<file path="src/rtl/data_bus_ctrl.sv">
// data_bus_ctrl: MEM-stage to SRAM-like data bus bridge, one outstanding access,
// flushed transactions drained to completion without withdrawing the request.
module data_bus_ctrl (
    input  logic        clk,
    input  logic        rst,
    input  logic        mem_en,
    input  logic [3:0]  mem_wen,
    input  logic [1:0]  mem_size,
    input  logic [31:0] mem_addr,
    input  logic [31:0] mem_wdata,
    input  logic        flush,
    input  logic        pipe_stall,
    output logic        stallreq,
    output logic [31:0] rdata,
    output logic        bus_req,
    output logic        bus_wr,
    output logic [1:0]  bus_size,
    output logic [3:0]  bus_wstrb,
    output logic [31:0] bus_addr,
    output logic [31:0] bus_wdata,
    input  logic        bus_addr_ok,
    input  logic        bus_data_ok,
    input  logic [31:0] bus_rdata
);
    typedef enum logic [2:0] {IDLE, ADDR, DATA, DONE, DRAIN} state_t;
    state_t state, state_nx;
    logic acc, acc_nx;
    logic issue, rd_done;
    assign issue    = state == IDLE && mem_en && !flush;
    assign rd_done  = !flush && bus_data_ok && !bus_wr &&
                      (state == DATA || (state == ADDR && bus_addr_ok));
    assign bus_req  = state == ADDR || (state == DRAIN && !acc);
    assign bus_wr   = |bus_wstrb;
    assign stallreq = issue || state == ADDR || state == DATA || state == DRAIN;
    // acc marks that a drained request already had its address accepted
    always_comb begin
        state_nx = state;
        acc_nx   = acc;
        case (state)
            IDLE: if (issue) begin
                state_nx = ADDR;
                acc_nx   = 1'b0;
            end
            ADDR: if (flush) begin
                state_nx = (bus_addr_ok && bus_data_ok) ? IDLE : DRAIN;
                acc_nx   = bus_addr_ok;
            end else if (bus_addr_ok) state_nx = bus_data_ok ? DONE : DATA;
            DATA: if (bus_data_ok) state_nx = flush ? IDLE : DONE;
            else if (flush) begin
                state_nx = DRAIN;
                acc_nx   = 1'b1;
            end
            DONE: if (flush || !pipe_stall) state_nx = IDLE;
            DRAIN: if (bus_data_ok && (acc || bus_addr_ok)) state_nx = IDLE;
            else if (bus_addr_ok) acc_nx = 1'b1;
            default: state_nx = IDLE;
        endcase
    end
    always_ff @(posedge clk or posedge rst) begin
        if (rst) begin
            state     <= IDLE;
            acc       <= 1'b0;
            bus_size  <= 2'd0;
            bus_wstrb <= 4'd0;
            bus_addr  <= 32'd0;
            bus_wdata <= 32'd0;
            rdata     <= 32'd0;
        end else begin
            state <= state_nx;
            acc   <= acc_nx;
            if (issue) begin
                bus_size  <= mem_size;
                bus_wstrb <= mem_wen;
                bus_addr  <= mem_addr;
                bus_wdata <= mem_wdata;
            end
            if (rd_done) rdata <= bus_rdata;
        end
    end
endmodule

</file>
<file path="config.mk">
export PLATFORM = asap7
export DESIGN_NAME = data_bus_ctrl
export DESIGN_NICKNAME = d
export VERILOG_FILES = /design/src/rtl/data_bus_ctrl.sv
export SDC_FILE = /design/constraint.sdc
export NUM_CORES = 1
export LEC_CHECK = 0
export BUFFER_PORTS_ARGS = -buffer_cell BUFx4_ASAP7_75t_R
export CAP_MARGIN = 20
export CORE_ASPECT_RATIO = 1.5
export CORE_MARGIN = 0.5
export CORE_UTILIZATION = 52
export CORNER = BC
export CTS_BUF_LIST = BUFx4_ASAP7_75t_R BUFx8_ASAP7_75t_R
export DETAILED_ROUTE_END_ITERATION = 12
export GPL_TIMING_DRIVEN = 0
export PLACE_DENSITY_LB_ADDON = 0.08
export SYNTH_ARGS = -nofsm -noshare
export SYNTH_HDL_FRONTEND = slang
export SYNTH_SLANG_ARGS = --single-unit
</file>
<file path="constraint.sdc">
# times in ps, capacitances in fF
create_clock -name clk -period 260 [get_ports clk]
set_clock_uncertainty 20 [all_clocks]
set_input_delay 26 -clock clk [delete_from_list [all_inputs] [get_ports clk]]
set_output_delay 26 -clock clk [all_outputs]
set_load 1 [all_outputs]
</file>
Word-level counts from Yosys, hierarchy flattened --
Cells that the tools add are included.
Storage, ports and cells: flip-flop bits (word level) 106, output and inout bits 105, logic and storage cells 64, bits of input ports 109
Operators by class: equality and inequality tests 14, reduce and logical (&&, ||, !) cells 25, multiplexer cells 18
Operator list (number):
- $mux W3 | 8
- $pmux W3 S5 | 1
- $ne A2 B2 Y1 const B | 7
- $logic_and A1 B1 Y1 | 9
- $logic_or A1 B1 Y1 | 7
- $mux W1 | 7
- $reduce_and A7 Y1 | 1
- $eq A3 B2 Y1 const B | 2
- $ne A3 B3 Y1 const B | 2
- $reduce_and A5 Y1 | 1
- $logic_not A1 Y1 | 4
- $pmux W1 S4 | 1
- $reduce_bool A4 Y1 | 1
- $reduce_or A4 Y1 | 1
- $eq A3 B1 Y1 const B | 1
- $eq A3 B3 Y1 const B | 1
- $logic_not A3 Y1 | 1
- $mux W2 | 1
- $ne A2 B1 Y1 const B | 1

Longest topological paths before layout --
Gate-level depths: netlist (run 1).
word-level depth 6, depth in mapped cells 8, mapped depth without buffers 5

Worst setup path before layout (run 1) --
Ideal clock, no wire load.
path type reg2reg, start reg state[0], end reg rdata[10], slack 63.4 ps, required time 225.4 ps, buffers on the path 3, period minus slack after synthesis 196.6 ps, data arrival time 162.0 ps, stages on the path, launching flop included 9, library setup time 14.6 ps, path through DFFASRHQNx1 BUFx3 INVx2 AND3x1 OAI21x1 BUFx6f BUFx12f NAND2x1 OA21x2
Between the ends: longest elaborated chain between the ends 4, elaborated cells on any way between the ends 5, those cells by class 2 x eq/ne; 3 x reduce/logical
Ends and longest elaborated chain:
- start: declaration | line 26 | state_t state, state_nx;
- start signal: assignment | line 69 | state <= state_nx;
- $eq A3 B1 Y1 | line 31 | (state == DATA || (state == ADDR && bus_addr_ok));
- $logic_and A1 B1 Y1 | line 31
- $logic_or A1 B1 Y1 (*) | line 31
- $logic_and A1 B1 Y1 (*) | line 30 | assign rd_done = !flush && bus_data_ok && !bus_wr &&
- end signal: assignment | line 77 | if (rd_done) rdata <= bus_rdata;
- end: declaration | line 14 | output logic [31:0] rdata,
Every way passes the cells marked *; elsewhere a longest branch is shown, timed or not. A chain may end at the register's enable or synchronous reset.

Worst setup path in the final report (run 1) --
start reg state[2], end out stallreq
Between the ends: longest elaborated chain between the ends 6, elaborated cells on any way between the ends 9, those cells by class 3 x eq/ne; 6 x reduce/logical
Ends and longest elaborated chain:
- $logic_not A3 Y1 | line 29 | assign issue = state == IDLE && mem_en && !flush;
- $logic_and A1 B1 Y1 (2 in series) | line 29
- $logic_or A1 B1 Y1 (2 in series) | line 34 | assign stallreq = issue || state == ADDR || state == DATA || state == DRAIN;
- $logic_or A1 B1 Y1 (*) | line 34
- end: declaration | line 13 | output logic stallreq,
Marked as above.

==> results.sh, run 1 <==
export IMPL_cp_data_arrival_time_ps=205
export IMPL_grt_start_max_net_pins=45
export IMPL_synth_main_ff_cell="DFFASRHQNx1"
export IMPL_finalSetupViolations=0
export IMPL_areaGrowthSynthToFinish_pct=69.05
export IMPL_path_clk_slew_ps=22
export IMPL_drc=0
export IMPL_powerDensity_nw_per_um2=26510
export IMPL_insertion_delay_ps=49
export IMPL_grt_ovfl_total=0
export IMPL_synth_area_leaders="DFFASRHQNx1 56%, OA21x2 15%, OR2x2 8.6%"
export IMPL_syn_area_um2=71.85
export IMPL_wl_per_cell_um=1.753
export IMPL_synth_seq_cells=106
export IMPL_synth_largest_area_cell="DFFASRHQNx1"
export IMPL_drv_slew=0
export IMPL_p_comb_frac=0.524
export IMPL_syn_area_per_cell_um2=0.1452
export IMPL_synth_top_area_frac=0.5593
export IMPL_finalNonFillerCells=1181
export IMPL_vias_per_cell=5.735
export IMPL_fmax_ghz=3.991
export IMPL_yosys_warnings=1
export IMPL_cts_tree="built"
export IMPL_antennaDiodeCount=0
export IMPL_ys_async_sr_fraction=1.000
export IMPL_pre_cts_slack_ps=50.57
export IMPL_slew_headroom=0.5846
export IMPL_sw_frac_of_total=0.2995
export IMPL_maxCapViolCount=0
export IMPL_hold_slack_ps=0.9416
export IMPL_dp_cells=920
export IMPL_p_leak_nw=76.69
export IMPL_place_congestion=0.5578
export IMPL_wl_mm=2.070
export IMPL_fin_nets=1179
export IMPL_crit_type="reg -> out"
export IMPL_hp_class="in -> reg"
export IMPL_fillers=442
export IMPL_synthCells=495
export IMPL_h_tree_depth=3
export IMPL_hold_viol=0
export IMPL_min_period_ps=250.6
export IMPL_grt_total_usage=0.1417
export IMPL_peakVddDrop_mv=8.497
export IMPL_post_dp_hpwl_mm=1.223
export IMPL_drtIter0Drc=93
export IMPL_cts_made_buffers=9
export IMPL_yosysUniqueCellTypes=24
export IMPL_cp_required_ps=214
export IMPL_cp_max_fo=8
export IMPL_p_int_mw=2.255
export IMPL_dieArea_um2=163.2
export IMPL_synth_seq_area_share=0.5593
export IMPL_worst_pin_slew_ps=132.9
export IMPL_die_height_um=15.40
export IMPL_dpl_cell_area_um2=101.8
export IMPL_clock_path_buffers=2
export IMPL_drive_above_1_share=0.6428
export IMPL_io_pins=214
export IMPL_pwr_share_clk=0.107
export IMPL_grt_pass1_wl_mm=2.997
export IMPL_grt_pass1_vias=6563
export IMPL_cts_num_sinks=106
export IMPL_critPathLaunchType="flop"
export IMPL_period_share=0.9637
export IMPL_power_frac_seq=0.369
export IMPL_timing_final_ws_setup_ps=9.436
export IMPL_fin_area_um2=121.5
export IMPL_p_switching_mw=0.9644
export IMPL_initial_core_util=0.5283
export IMPL_cts_root_buf="BUFx4"
export IMPL_antenna_left=0
export IMPL_coreArea_um2=136.0
export IMPL_drtPass1Iterations=3
export IMPL_status="complete, no violations"
export IMPL_rsz0062_at_grt="no"
export IMPL_setup_worst_path_end_class="primary output"
export IMPL_rows=53
export IMPL_io_buffers=212
export IMPL_vias=6773
export IMPL_die_w_um=10.60
[registers in the layout, indices dropped and copies added, names as in the netlist]
signal and cells:
bus_size 2, state 3, bus_wstrb 4, acc 1, rdata 32, bus_addr 32
bus_wdata 32
[cell families after synthesis]
| kind of cell | count (synthesis) | synth area share |
|---|---|---|
| simple gates | 129 | 0.1591 |
| fa+ha+maj | 1 | 0.001826 |
| other cells | 1 | 0.0006088 |
| flops | 106 | 0.5593 |
| buf+inv | 137 | 0.1045 |
| compound gates | 121 | 0.1747 |
[power groups by stage]
stage / Clock, mW / Sequential, mW / Combinational [mW]
3_5_place_dp: 0 / 1.20 / 1.50
5_1_grt: 0.360 / 1.20 / 1.74
3_3_place_gp: 0 / 1.21 / 1.48
2_1_floorplan: 0 / 1.19 / 0.864
6_report: 0.345 / 1.19 / 1.69
4_1_cts: 0.345 / 1.18 / 1.63
[worst paths after layout]
kind	slack (ps)	end	start	cells past startpoint
setup / recovery	9	stallreq	state[2]	6
hold / removal	0.9	state[0]	mem_en	5
setup reg to reg	28	rdata[12]	state[0]	9
hold reg to reg	30	bus_addr[27]	bus_addr[27]	2
max in group asynchronous	134	rdata[2]	rst	5
min in group asynchronous	8	rdata[26]	rst	4
[area by class of cell]
class | count | area (um^2) | area share
tap | 106 | 3.091 | 0.02545
multi-input combinational | 251 | 24.12 | 0.1985
sequential | 106 | 40.18 | 0.3308
buffer | 26 | 2.610 | 0.02149
inverter | 111 | 4.943 | 0.04069
timing repair buffer | 459 | 40.14 | 0.3305
tie | 106 | 4.636 | 0.03817
clock buffer | 13 | 1.473 | 0.01212
clock inverter | 3 | 0.2770 | 0.002281
[per-stage QoR]
stage	total power [mW]	util	setup TNS [ps]
4_1_cts	3.157	0.8624	0
6_report	3.220	0.8931	0
2_1_floorplan	2.055	-	0
3_3_place_gp	2.687	0.7439	-4230
3_5_place_dp	2.700	0.7487	0
5_1_grt	3.299	0.8931	0
[cell usage in the layout, fill, tap and decap left out]
| cell | n |
|---|---|
| DFFASRHQNx1 | 106 |
| BUFx12f | 3 |
| MAJx2 | 1 |
| OA21x2 | 107 |
| OA211x2 | 1 |
| AO21x1 | 4 |
| BUFx8 | 2 |
| BUFx4 | 223 |
| BUFx6f | 1 |
| OR3x1 | 4 |
| INVx5 | 1 |
| OR4x1 | 2 |
| OAI21x1 | 4 |
| INVx2 | 4 |
| NAND3x1 | 1 |
| AO31x2 | 1 |
| INVx3 | 1 |
| BUFx3 | 5 |
| TIEHIx1 | 106 |
| OR2x2 | 71 |
| INVx4 | 2 |
| BUFx16f | 2 |
| AND2x2 | 4 |
| INVx1 | 106 |
| AO32x1 | 3 |
| BUFx2 | 262 |
| AND3x1 | 6 |
| NAND2x1 | 38 |
| AND4x1 | 3 |
| AOI21x1 | 1 |
[layer usage]
layer,GRT usage,vias to the layer above,routed length [um]
M1,-,2545,-
M2,0.2770,3529,588
M3,0.3191,548,1154
M4,0.03978,151,212
M5,0.05371,0,114
M6,0,0,0
M7,0,-,0
[timing repair]
item	4_1_cts	5_1_grt
setup buffers	0	0
gates resized for setup	0	2
hold endpoints to repair	136	29
hold buffers	188	57
endpoints found under the setup margin	0	1
[critical path, cell delays in order, from the launching register on]
cell and delay (ps):
DFFASRHQNx1 54, NAND2x1 15, OR3x1 14, BUFx3 19
INVx3 12, OR3x1 21, BUFx4 19
[cell usage after synthesis (2+ instances only)]
cell         count
OA21x2         107
AND3x1           6
OR4x1            2
OAI21x1          4
OR3x1            4
AND2x2           4
BUFx3            5
AND4x1           3
INVx2            3
AO32x1           3
BUFx2           17
INVx1          108
AO21x1           4
DFFASRHQNx1    106
OR2x2           71
NAND2x1         38
BUFx12f          3
No activity file was read; power rests on OpenSTA's default activity.
==> inputs of run 2 (changes only) <==
==> constraint.sdc (replaced) <==
# times in ps, capacitances in fF
create_clock -name clk -period 260 [get_ports clk]
set_clock_uncertainty 20 [all_clocks]
set_input_delay 52 -clock clk [delete_from_list [all_inputs] [get_ports clk]]
set_output_delay 52 -clock clk [all_outputs]
set_load 1 [all_outputs]
==> run 2 against run 1 <==
The flow now finishes with violations (negative setup slack). Fmax down 4.2%. Clock-buffer cell count down 1. Register-to-register slack better by 8 ps. Power down 3.9%. Die area unchanged. Combinational power down 7%. Worst hold slack better by 3.7 ps. First-iteration DRC count up 23%.
==> results.sh, run 2 (synthesis gave the netlist of run 1 again) <==
export IMPL_slew_headroom=0.7044
export IMPL_critPathLaunchType="flop"
export IMPL_setup_worst_path_end_class="primary output"
export IMPL_grt_pass1_vias=5759
export IMPL_cp_required_ps=188
export IMPL_multiInputGateArea_um2=24.23
export IMPL_r2r_cells=9
export IMPL_antenna_left=0
export IMPL_slowest_stage="DFFASRHQNx1"
export IMPL_m4_length_um=151
export IMPL_fin_setup_tns_ps=-1.631
export IMPL_dieArea_um2=163.2
export IMPL_cts_root_buf="BUFx4"
export IMPL_cts_num_sinks=106
export IMPL_maxCapViolCount=0
export IMPL_hp_class="in -> async"
export IMPL_wl_m3_um=843
export IMPL_seqCellArea_um2=40.18
export IMPL_powerDensity_nw_per_um2=28790
export IMPL_cpPeakStageDelay_ps=51
export IMPL_fmax_ghz=3.822
export IMPL_drc=0
export IMPL_finalSetupViolations=1
export IMPL_vias_per_cell=5.709
export IMPL_io_buffers=212
export IMPL_fin_nets=976
export IMPL_cts_made_buffers=9
export IMPL_io_pins=214
export IMPL_insertion_delay_ps=50
export IMPL_critPathLaunch="state[0]"
export IMPL_h_tree_depth=3
export IMPL_fillers=680
export IMPL_wl_per_cell_um=1.631
export IMPL_peakVddDrop_mv=8.028
export IMPL_post_dp_hpwl_mm=1.229
export IMPL_period_share=1.006
export IMPL_grt_ovfl_total=0
export IMPL_top_layer="M5"
export IMPL_drv_slew=0
export IMPL_grt_start_max_net_pins=30
export IMPL_p_leak_nw=67.54
export IMPL_status="finished, violations left"
export IMPL_violations="negative setup slack"
export IMPL_initial_core_util=0.5283
export IMPL_grt_pass1_wl_mm=2.597
export IMPL_coreArea_um2=136.0
export IMPL_timing_final_ws_setup_ps=-1.631
export IMPL_wl_mm=1.595
export IMPL_fin_util=0.7902
export IMPL_clock_path_buffers=2
export IMPL_drive_above_1_share=0.5596
export IMPL_crit_type="reg -> out"
export IMPL_vias=5583
export IMPL_layout_commonest_cell="BUFx4"
export IMPL_drtPass1Iterations=3
export IMPL_rows=53
export IMPL_areaGrowthSynthToFinish_pct=49.57
export IMPL_power_mw=3.095
export IMPL_path_clk_slew_ps=23
export IMPL_place_congestion=0.5681
export IMPL_final_cell_mix="221 x BUFx4, 107 x OA21x2, 106 x INVx1, 106 x DFFASRHQNx1, 106 x TIEHIx1"
export IMPL_cts_tree="built"
export IMPL_path_cells="BUFx6f, INVx4, AND2x4, OA21x2, OR3x1, BUFx4f"
export IMPL_dpl_cell_area_um2=102.1
export IMPL_cp_data_arrival_time_ps=190
export IMPL_cp_max_fo=6
export IMPL_crit_reg2reg_launch="state[0]"
export IMPL_rsz0062_at_grt="yes"
export IMPL_die_w_um=10.60
export IMPL_min_period_ps=261.6
export IMPL_fin_area_um2=107.5
export IMPL_wl_m2_um=504
export IMPL_grt_total_usage=0.1229
export IMPL_drtIter0Drc=114
export IMPL_antennaDiodeCount=0
export IMPL_reg_top3="bus_addr x32, bus_wdata x32, rdata x32"
export IMPL_worst_pin_slew_ps=94.59
export IMPL_die_height_um=15.40
export IMPL_hold_viol=0
[run 2: cell count changes in the layout (fill, tap and decap cells not counted), sizes merged]
cell	delta
BUF	-204
INV	+1
[run 2: routing by layer]
layer | up-vias | GRT usage
M1 | 2139 | -
M2 | 2930 | 0.2473
M3 | 388 | 0.2711
M4 | 126 | 0.03277
M5 | 0 | 0.04853
M6 | 0 | 0
M7 | - | 0
[run 2: area by class of cell]
cell class / instances / share of cell area
sequential: 106 / 0.3739
tie: 106 / 0.04314
clock buffer: 12 / 0.01275
tap: 106 / 0.02876
clock inverter: 4 / 0.003663
timing repair buffer: 256 / 0.2395
buffer: 26 / 0.02618
multi-input combinational: 251 / 0.2255
inverter: 111 / 0.04667
[run 2: final timing paths]
kind / endpoint / slack [ps]
max in group asynchronous: bus_wdata[10] / 107
setup reg to reg: rdata[13] / 35
min in group clk: state[2] / 9
hold reg to reg: rdata[28] / 28
setup / recovery: stallreq / -2
hold / removal: rdata[24] / 5
[run 2: worst max-delay path: cells and delay by family (launching register included)]
kind | cells | cell delay [ps]
AO/OA/AOI/OAI | 1 | 16
AND/OR/NAND/NOR | 2 | 34
flip-flops | 1 | 51
buffers and inverters | 3 | 38
[run 2: power by group]
part | switching [mW] | internal (mW) | total (mW)
clock network | 0.204 | 0.139 | 0.343
logic | 0.577 | 0.994 | 1.57
registers | 0.126 | 1.05 | 1.18
[run 2: stage by stage]
| stage | std cells | setup slack [ps] | hold slack (ps) |
|---|---|---|---|
| after floorplan | 600 | 56.96 | 26.60 |
| after global placement | 918 | 5.372 | 27.47 |
| after detailed placement | 921 | 3.722 | 28.02 |
| after CTS | 975 | -2.627 | 0.06359 |
| after global routing | 978 | -8.278 | 4.076 |
| final | 978 | -1.631 | 4.671 |
[run 2: repair_timing]
| action | 4_1_cts | 5_1_grt |
|---|---|---|
| gates resized for setup | 15 | 0 |
| pin swaps | 3 | 0 |
| setup endpoints to repair | 1 | 2 |
| endpoints found under the hold margin | 29 | 3 |
| setup buffers | 9 | 0 |
| hold buffers | 29 | 3 |
